`src/rtl/control_sequencer_pkg.sv`:
```
// Shared CPU control definitions: opcodes, IR field positions, sequencer states
// and the opcode classifier used by the hardwired control unit.
package cpu_defs;
   localparam int ALU_W     = 5;
   localparam int REG_IDX_W = 4;

   localparam int OP_HI = 31;
   localparam int OP_LO = 27;
   localparam int RA_HI = 26;
   localparam int RA_LO = 23;
   localparam int RB_HI = 22;
   localparam int RB_LO = 19;
   localparam int RC_HI = 18;
   localparam int RC_LO = 15;

   localparam logic [ALU_W-1:0] OP_ADD = 5'b00011;
   localparam logic [ALU_W-1:0] OP_SUB = 5'b00100;
   localparam logic [ALU_W-1:0] OP_AND = 5'b00101;
   localparam logic [ALU_W-1:0] OP_OR  = 5'b00110;
   localparam logic [ALU_W-1:0] OP_SHR = 5'b00111;
   localparam logic [ALU_W-1:0] OP_SHL = 5'b01000;
   localparam logic [ALU_W-1:0] OP_ROR = 5'b01001;
   localparam logic [ALU_W-1:0] OP_ROL = 5'b01010;
   localparam logic [ALU_W-1:0] OP_MUL = 5'b01111;
   localparam logic [ALU_W-1:0] OP_DIV = 5'b10000;
   localparam logic [ALU_W-1:0] OP_NEG = 5'b10001;
   localparam logic [ALU_W-1:0] OP_NOT = 5'b10010;

   typedef enum logic [3:0] {
      S_IDLE = 4'd0,
      S_T0   = 4'd1,
      S_T1   = 4'd2,
      S_T2   = 4'd3,
      S_T3   = 4'd4,
      S_T4   = 4'd5,
      S_T5   = 4'd6,
      S_T6   = 4'd7,
      S_T7   = 4'd8,
      S_HALT = 4'd9
   } state_t;

   typedef enum logic [1:0] {
      CLS_ALU3    = 2'd0,
      CLS_MULDIV  = 2'd1,
      CLS_UNARY   = 2'd2,
      CLS_ILLEGAL = 2'd3
   } op_class_t;

   function automatic op_class_t classify(input logic [ALU_W-1:0] op);
      op_class_t cls;
      case (op)
         OP_ADD, OP_SUB, OP_AND, OP_OR,
         OP_SHR, OP_SHL, OP_ROR, OP_ROL: cls = CLS_ALU3;
         OP_MUL, OP_DIV:                 cls = CLS_MULDIV;
         OP_NEG, OP_NOT:                 cls = CLS_UNARY;
         default:                        cls = CLS_ILLEGAL;
      endcase
      return cls;
   endfunction
endpackage

```
`src/rtl/control_sequencer_reg_select_decode.sv`:
```
// Register index to one-hot select decoder, used for the Rin and Rout buses.
module reg_select_decode
   import cpu_defs::*;
#(
   parameter int N = 16
) (
   input  logic [REG_IDX_W-1:0] i_idx,
   input  logic                 i_en,
   output logic [N-1:0]         o_sel
);

   // one-hot decode of the register index, all zero when disabled
   always_comb begin
      o_sel = '0;
      if (i_en) begin
         o_sel[i_idx] = 1'b1;
      end else begin
         o_sel = '0;
      end
   end

endmodule

```
`src/rtl/control_sequencer.sv`:
```
// Hardwired fetch/decode/execute sequencer for the phase-1 CPU datapath.
// Strobes are Moore outputs decoded from the registered state and the IR fields.
module control_sequencer
   import cpu_defs::*;
#(
   parameter int NUM_REGS = 16
) (
   input  logic                Clock,
   input  logic                Resetn,
   input  logic                Run,
   input  logic                MemReady,
   input  logic [31:0]         IR,
   output logic                PCout,
   output logic                ZLOout,
   output logic                ZHIout,
   output logic                MDRout,
   output logic                PCin,
   output logic                MARin,
   output logic                MDRin,
   output logic                IRin,
   output logic                Yin,
   output logic                Zin,
   output logic                HIin,
   output logic                LOin,
   output logic                IncrementPC,
   output logic                Read,
   output logic [NUM_REGS-1:0] Rin,
   output logic [NUM_REGS-1:0] Rout,
   output logic [ALU_W-1:0]    ALUControl,
   output logic                Done,
   output logic                Illegal
);

   state_t                 r_state;
   state_t                 w_next;
   state_t                 w_after;
   logic                   r_illegal;
   logic [ALU_W-1:0]       w_op;
   logic [REG_IDX_W-1:0]   w_ra;
   logic [REG_IDX_W-1:0]   w_rb;
   logic [REG_IDX_W-1:0]   w_rc;
   logic [REG_IDX_W-1:0]   w_rout_idx;
   logic                   w_rin_en;
   logic                   w_rout_en;
   op_class_t              w_cls;
   logic                   w_unused_ir;

   assign w_op        = IR[OP_HI:OP_LO];
   assign w_ra        = IR[RA_HI:RA_LO];
   assign w_rb        = IR[RB_HI:RB_LO];
   assign w_rc        = IR[RC_HI:RC_LO];
   assign w_cls       = classify(w_op);
   assign w_unused_ir = &{1'b0, IR[RC_LO-1:0]};
   assign Illegal     = r_illegal;

   // state register and sticky illegal flag, synchronous active-low reset
   always_ff @(posedge Clock) begin
      if (!Resetn) begin
         r_state   <= S_IDLE;
         r_illegal <= 1'b0;
      end else begin
         r_state <= w_next;
         if (r_state == S_T3 && w_cls == CLS_ILLEGAL) begin
            r_illegal <= 1'b1;
         end else begin
            r_illegal <= r_illegal;
         end
      end
   end

   // next-state: the instruction length depends on the opcode class
   always_comb begin
      w_after = Run ? S_T0 : S_IDLE;
      w_next  = r_state;
      case (r_state)
         S_IDLE: w_next = Run ? S_T0 : S_IDLE;
         S_T0:   w_next = S_T1;
         S_T1:   w_next = S_T2;
         S_T2:   w_next = MemReady ? S_T3 : S_T2;
         S_T3:   w_next = (w_cls == CLS_ILLEGAL) ? S_HALT : S_T4;
         S_T4:   w_next = S_T5;
         S_T5:   w_next = (w_cls == CLS_UNARY) ? w_after : S_T6;
         S_T6:   w_next = (w_cls == CLS_MULDIV) ? S_T7 : w_after;
         S_T7:   w_next = w_after;
         S_HALT: w_next = S_HALT;
         default: w_next = S_IDLE;
      endcase
   end

   // per-state strobe decode; only one bus driver is ever asserted
   always_comb begin
      PCout       = 1'b0;
      ZLOout      = 1'b0;
      ZHIout      = 1'b0;
      MDRout      = 1'b0;
      PCin        = 1'b0;
      MARin       = 1'b0;
      MDRin       = 1'b0;
      IRin        = 1'b0;
      Yin         = 1'b0;
      Zin         = 1'b0;
      HIin        = 1'b0;
      LOin        = 1'b0;
      IncrementPC = 1'b0;
      Read        = 1'b0;
      Done        = 1'b0;
      ALUControl  = 5'b00000;
      w_rin_en    = 1'b0;
      w_rout_en   = 1'b0;
      w_rout_idx  = w_rb;
      case (r_state)
         S_T0: begin
            PCout       = 1'b1;
            MARin       = 1'b1;
            IncrementPC = 1'b1;
            Zin         = 1'b1;
         end
         S_T1: begin
            ZLOout = 1'b1;
            PCin   = 1'b1;
         end
         S_T2: begin
            Read  = 1'b1;
            MDRin = 1'b1;
         end
         S_T3: begin
            MDRout = 1'b1;
            IRin   = 1'b1;
         end
         S_T4: begin
            w_rout_en = 1'b1;
            if (w_cls == CLS_UNARY) begin
               ALUControl = w_op;
               Zin        = 1'b1;
            end else begin
               Yin = 1'b1;
            end
         end
         S_T5: begin
            if (w_cls == CLS_UNARY) begin
               ZLOout   = 1'b1;
               w_rin_en = 1'b1;
               Done     = 1'b1;
            end else begin
               w_rout_en  = 1'b1;
               w_rout_idx = w_rc;
               ALUControl = w_op;
               Zin        = 1'b1;
            end
         end
         S_T6: begin
            ZLOout = 1'b1;
            if (w_cls == CLS_MULDIV) begin
               LOin = 1'b1;
            end else begin
               w_rin_en = 1'b1;
               Done     = 1'b1;
            end
         end
         S_T7: begin
            ZHIout = 1'b1;
            HIin   = 1'b1;
            Done   = 1'b1;
         end
         default: begin
            Done = 1'b0;
         end
      endcase
   end

   reg_select_decode #(.N(NUM_REGS)) u_rin_dec (
      .i_idx (w_ra),
      .i_en  (w_rin_en),
      .o_sel (Rin)
   );

   reg_select_decode #(.N(NUM_REGS)) u_rout_dec (
      .i_idx (w_rout_idx),
      .i_en  (w_rout_en),
      .o_sel (Rout)
   );

endmodule

```
`config.mk`:
```
export PLATFORM = ihp-sg13g2
export DESIGN_NAME = control_sequencer
export DESIGN_NICKNAME = d
export VERILOG_FILES = /design/src/rtl/control_sequencer_pkg.sv /design/src/rtl/control_sequencer_reg_select_decode.sv /design/src/rtl/control_sequencer.sv
export SDC_FILE = /design/constraint.sdc
export NUM_CORES = 1
export LEC_CHECK = 0
export CORE_AREA = 18 18 81 84
export DETAILED_ROUTE_END_ITERATION = 7
export DIE_AREA = 0 0 99 102
export DONT_BUFFER_PORTS = 1
export GPL_ROUTABILITY_DRIVEN = 0
export PLACE_DENSITY = 0.71
export SLEW_MARGIN = 10
export SYNTH_ARGS = -nofsm -noshare
export SYNTH_HDL_FRONTEND = slang
export SYNTH_SLANG_ARGS = --single-unit
```
`constraint.sdc`:
```
create_clock -name Clock -period 1.07 [get_ports Clock]
set_input_delay 0.1605 -clock Clock [delete_from_list [all_inputs] [get_ports Clock]]
set_output_delay 0.1605 -clock Clock [all_outputs]
set_load 0.02 [all_outputs]
```
==> out/metrics.yaml, run 1 <==
status:
  status: "finished with violations"
  violations: "negative setup slack"
synth:
  yosysWarnings: 1
  synth_compound_area_share_pct: 15.9
  avgSynthCellArea_um2: 10.9
  synth_area_mm2: 0.00181
  yosys.area_share.simple_pct: 51.5
  ys_types: 31
  synth_comb_area_leader: "simple AND/OR/NAND/NOR gates"
  synth_xor_area_share_pct: 0.801
  ys_seq_elements: 5
  synth_ff_type: "dfrbpq_1"
  synth_cells: 166
  synthMuxAreaShare_pct: 6.01
  yosysSeqAreaShare_pct: 13.5
clock_network:
  htreeDepth: 1
  clk_latency_ps: 140
  cts_tree: "done"
  ctsRootBufferMaster: "buf_2"
  cts_buffers: 3
  cts_hold_buffers: 0
  path_clk_slew_ps: 40
  cts_buffer_depth: 2
  cts.sinks: 5
timing:
  drv_fanout: 0
  maxSlewViolCount: 0
  worst_slack_ps: -245
  finalHoldViolCount: 0
  fin_crit_sh_pct: 123
  worst-slew-pin-transition_ps: 256
  rsz0062_at_grt: "true"
  finalSetupViolations: 41
  period_minus_slack_ps: 1320
  timing.fmax_mhz: 760
  worst_clock_skew_ps: 4.05
  slew_headroom_pct: 89.8
setup_path:
  r2r_start: "r_state[0]$_SDFF_PN0_"
  r2r_setup_slack_ps: 10
  reg2reg_to: "r_state[0]$_SDFF_PN0_"
  arrival_ps: 1150
  path_max_fanout: 4
  r2r_cells: 7
  crit_type: "flop to primary output"
  endpoint_kind: "primary output"
  required_ps: 910
  worstSetupStartpointType: "flop"
final_layout:
  area.growth.synth_to_final_pct: 62.4
  instances_no_fill: 239
  multi_input_area_mm2: 0.00164
  nNetsFinal: 276
  antenna_cells: 0
  regArea_um2: 252
  fillers: 169
  final_common_cell: "buf_2"
  final_cell_mix: "buf_2 (29), buf_1 (27), nor2_2 (21)"
  drive_above_1_share_pct: 52.3
floorplan:
  rows: 17
  die_w_um: 99
  core_area_mm2: 0.00401
  die_area_mm2: 0.0101
  start_util_pct: 45.2
  pin_count: 89
  die_h_um: 102
  taps: 0
placement:
  port_buffers: 0
  dpl.hpwl_um: 4760
  dp_slack_ps: -93.2
  placed_cells: 217
worst_hold_path:
  holdPathStages: 2
  hp-class: "input port to flop"
  hold_end: "Illegal$_SDFFE_PN0P_"
  holdCritStartpoint: "Resetn"
drt:
  wl_metal2_um: 3860
  wire_per_inst_um: 28.8
  dr_wl_metal3_um: 2370
  via_per_inst: 6.39
  drc_errors: 0
  dr_wl_metal4_um: 650
  drtIter0Drc: 190
  drtAntennaViolNets: 0
  drt_pass1_iterations: 4
  drt_wl_total_um: 6880
  via_count: 1527
power_and_ir_drop:
  combinationalPowerShare_pct: 49.5
  clock_power_share_pct: 13.2
  p_leak_nw: 97.0
  p_seq_share_pct: 37.3
  power.internal_mw: 0.516
  p_sw_mw: 0.271
  p_sw_share_pct: 34.4
  cellPowerDensity_mw_per_mm2: 267
  ir_drop_mv: 7.25
global_route:
  antenna_found_initial: 0
  grt_pass1_wl_um: 9270
  grtUsageTotal_pct: 8.24
  grt_pass1_vias: 1353
  overflow: 0
  grt_max_degree: 8
flow_run:
  drv_cap: 0
## worst max-delay path: stages (launching register included)
cell and delay [ps]:
dfrbpq_2 210, buf_2 100, nor2b_2 120, and3_1 150, nand2_1 190, a21oi_2 140, buf_8 100
## routing by layer
| metal | GRT usage, % | vias up | part of all wire (%) |
|---|---|---|---|
| Metal4 | 0.329 | 0 | 9.4 |
| Metal2 | 23.4 | 727 | 56 |
| Metal5 | 0 | - | 0 |
| Metal3 | 10.6 | 94 | 34 |
| Metal1 | - | 706 | - |
## power by group through the flow
stage                     registers [mW]  clock network, mW  logic (mW)
final                              0.294              0.104       0.390
after global routing               0.295              0.118       0.418
after CTS                          0.293              0.108       0.310
after detailed placement           0.293                  0       0.280
after global placement             0.292                  0       0.267
after floorplan                    0.287                  0       0.228
## synthesized netlist by cell type (2+ instances only)
master    number  area, um^2
a22oi_1        5        54.2
a21o_1         2        25.4
and2_1         7        63.5
buf_4          2        29.0
nand2b_2       3        43.5
nor3_1        16         145
buf_1          7        50.8
nand2b_1      13         118
nand2_1       13        94.3
inv_1          6        32.7
nor2_2         2        21.8
nor4_1         6        65.3
buf_8          2        47.2
nand4_1        2        21.8
a21oi_1       16         145
and3_1         2        25.4
dfrbpq_1       5         245
o21ai_1        7        63.5
nor2_1        25         181
mux2_1         6         109
or2_1          4        36.3
nor2b_1        6        54.4
## kinds of logic after synthesis
kind of cell    after synthesis
other cells                   1
flops                         5
xor+xnor                      1
simple gates                104
compound gates               30
mux                           6
buf+inv                      19
## metrics by stage
step                      utilization [%]  total power, mW  instance area (um^2)  hold WS [ps]  setup TNS [ps]
after floorplan                         -            0.516                  1990           240            -679
after global placement               58.0            0.559                  2320           244            -568
after detailed placement             58.0            0.573                  2320           247           -1900
after CTS                            66.2            0.710                  2650          97.5           -5780
after global routing                 73.4            0.832                  2940          83.1           -9760
final                                73.4            0.787                  2940          99.4           -6610
## layout make-up
cell class              count  share of cell area, %
repair buffers             77                   31.8
multi-input cells         141                   55.9
clock inverters             1                  0.185
flip-flops and latches      5                   8.57
inverters                   7                   1.48
clock buffers               3                  0.925
tie cells                   5                   1.23
## worst max path at each step
stage / start / end / cells past startpoint
floorplan: r_state[0]$_SDFF_PN0_ / Rout[12] / 6
global placement: IR[29] / Rin[3] / 7
detailed placement: IR[29] / Rout[8] / 6
CTS: r_state[3]$_SDFF_PN0_ / Rout[4] / 7
global route: r_state[3]$_SDFF_PN0_ / Rout[14] / 7
finish: r_state[0]$_SDFF_PN0_ / Rout[14] / 6
## sequential cells by signal, indices dropped and copies added, names as in the netlist
signal / count
Illegal: 1
r_state: 4
## what timing repair did
action,CTS,global route
gates resized for setup,42,39
setup endpoints to repair,47,53
setup buffers,14,11
pin swaps,18,21
No activity file was read; power rests on OpenSTA's default activity.
==> run 2: changes to the inputs <==
- PLACE_DENSITY: 0.71 -> 0.69
- clock period: 1.07 -> 1.71 ns (I/O delays scaled with it)
==> run 2 against run 1 <==
Compared with the run above: the run now ends clean; via count is 23% lower; worst setup slack better by 390 ps; worst hold slack better by 97 ps; sequential share of layout area grew 4.7 points; wire length is 31% lower; die area stayed put; global-route usage decreased by 1.6 points; critical path type unchanged; largest power group is now sequential cells.
==> out/metrics.yaml, run 2 (synthesized netlist as in run 1, its figures left out) <==
drt:
  drtAntennaViolNets: 0
  drc_errors: 0
  dr_wl_metal3_um: 2120
  via_per_inst: 6.41
  wl_metal2_um: 2490
  drt_pass1_iterations: 4
  drt_wl_total_um: 4760
  via_count: 1180
  drtIter0Drc: 158
  wire_per_inst_um: 25.9
  dr_wl_metal4_um: 142
global_route:
  grt_pass1_vias: 1129
  overflow: 0
  grtUsageTotal_pct: 6.66
  antenna_found_initial: 0
  grt_pass1_wl_um: 7560
  grt_max_degree: 9
floorplan:
  rows: 17
  pin_count: 89
  die_w_um: 99
  die_area_mm2: 0.0101
  start_util_pct: 45.2
  die_h_um: 102
  core_area_mm2: 0.00401
  taps: 0
clock_network:
  clk_latency_ps: 140
  cts_buffers: 3
  cts_buffer_depth: 2
  path_clk_slew_ps: 40
  ctsRootBufferMaster: "buf_2"
  cts_tree: "done"
  cts_hold_buffers: 0
  htreeDepth: 1
  cts.sinks: 5
final_layout:
  area.growth.synth_to_final_pct: 2.90
  fillers: 276
  top_register: "r_state"
  nNetsFinal: 221
  drive_above_1_share_pct: 6.52
  final_cell_mix: "nor2_1 (25), buf_1 (21), nor3_1 (16), a21oi_1 (16)"
  final_common_cell: "nor2_1"
  largest_reg_flops: 4
  antenna_cells: 0
  fin_util_pct: 46.5
power_and_ir_drop:
  cellPowerDensity_mw_per_mm2: 208
  p_leak_nw: 135
  ir_drop_mv: 2.11
setup_path:
  worstSetupStartpointType: "flop"
  endpoint_kind: "primary output"
  arrival_ps: 1310
  crit_type: "flop to primary output"
  path_max_fanout: 8
  required_ps: 1450
placement:
  port_buffers: 0
  dpl.hpwl_um: 4180
timing:
  maxSlewViolCount: 0
  finalHoldViolCount: 0
  finalSetupViolations: 0
  worst-slew-pin-transition_ps: 383
  rsz0062_at_grt: "false"
  worst_clock_skew_ps: 2.00
  slew_headroom_pct: 84.7
  finalSetupTns_ps: 0
  timing.fmax_mhz: 638
  drv_fanout: 0
  fin_crit_sh_pct: 91.7
  period_minus_slack_ps: 1570
worst_hold_path:
  hp-class: "input port to flop"
status:
  status: "completed"
flow_run:
  drv_cap: 0
==> run 2: layout make-up <==
| class | instances | area, um^2 | share of cell area, % |
|---|---|---|---|
| Timing Repair Buffer | 22 | 161 | 8.66 |
| Clock inverter | 1 | 5.44 | 0.292 |
| Multi-Input combinational cell | 141 | 1340 | 72.1 |
| Tie cell | 5 | 36.3 | 1.95 |
| Sequential cell | 5 | 247 | 13.2 |
| Clock buffer | 3 | 27.2 | 1.46 |
| Inverter | 7 | 43.5 | 2.33 |
==> run 2: timing repair <==
action,CTS,global route
setup buffers,0,0
setup endpoints to repair,0,3
gates resized for setup,0,2
==> run 2: worst paths after layout <==
check             slack (ps)                     to                  start  depth (start not counted)
setup reg to reg         710  r_state[0]$_SDFF_PN0_  r_state[3]$_SDFF_PN0_                          5
setup / recovery         140                Rout[1]  r_state[2]$_SDFF_PN0_                          6
hold reg to reg          350   Illegal$_SDFFE_PN0P_   Illegal$_SDFFE_PN0P_                          2
hold / removal           200   Illegal$_SDFFE_PN0P_                 Resetn                          2
==> run 2: worst max-delay path, stage by stage, from the launching register on <==
cell	delay (ps)
dfrbpq_1	270
buf_1	190
nor2b_1	170
nand2_1	90
nor2_1	90
a22oi_1	140
nor2_1	220
==> run 2: layer usage <==
metal	vias to the layer above	part of all wire [%]	GRT usage [%]
Metal5	-	0	0
Metal4	0	3.0	0.141
Metal3	39	45	9.96
Metal2	546	52	17.3
Metal1	595	-	-
==> run 2: where the power goes <==
group          internal (mW)  switching, mW
sequential             0.173         0.0105
combinational         0.0511         0.0897
clock                 0.0361         0.0281
total                  0.260          0.128
==> run 2: metrics by stage <==
step	hold slack, ps	cell area (um^2)	std cells	worst slack [ps]	power [mW]
floorplan	324	1840	170	403	0.318
global placement	343	1830	180	277	0.319
detailed placement	345	1830	180	217	0.322
CTS	195	1860	184	106	0.387
global route	193	1870	184	4.39	0.414
finish	196	1870	184	142	0.388
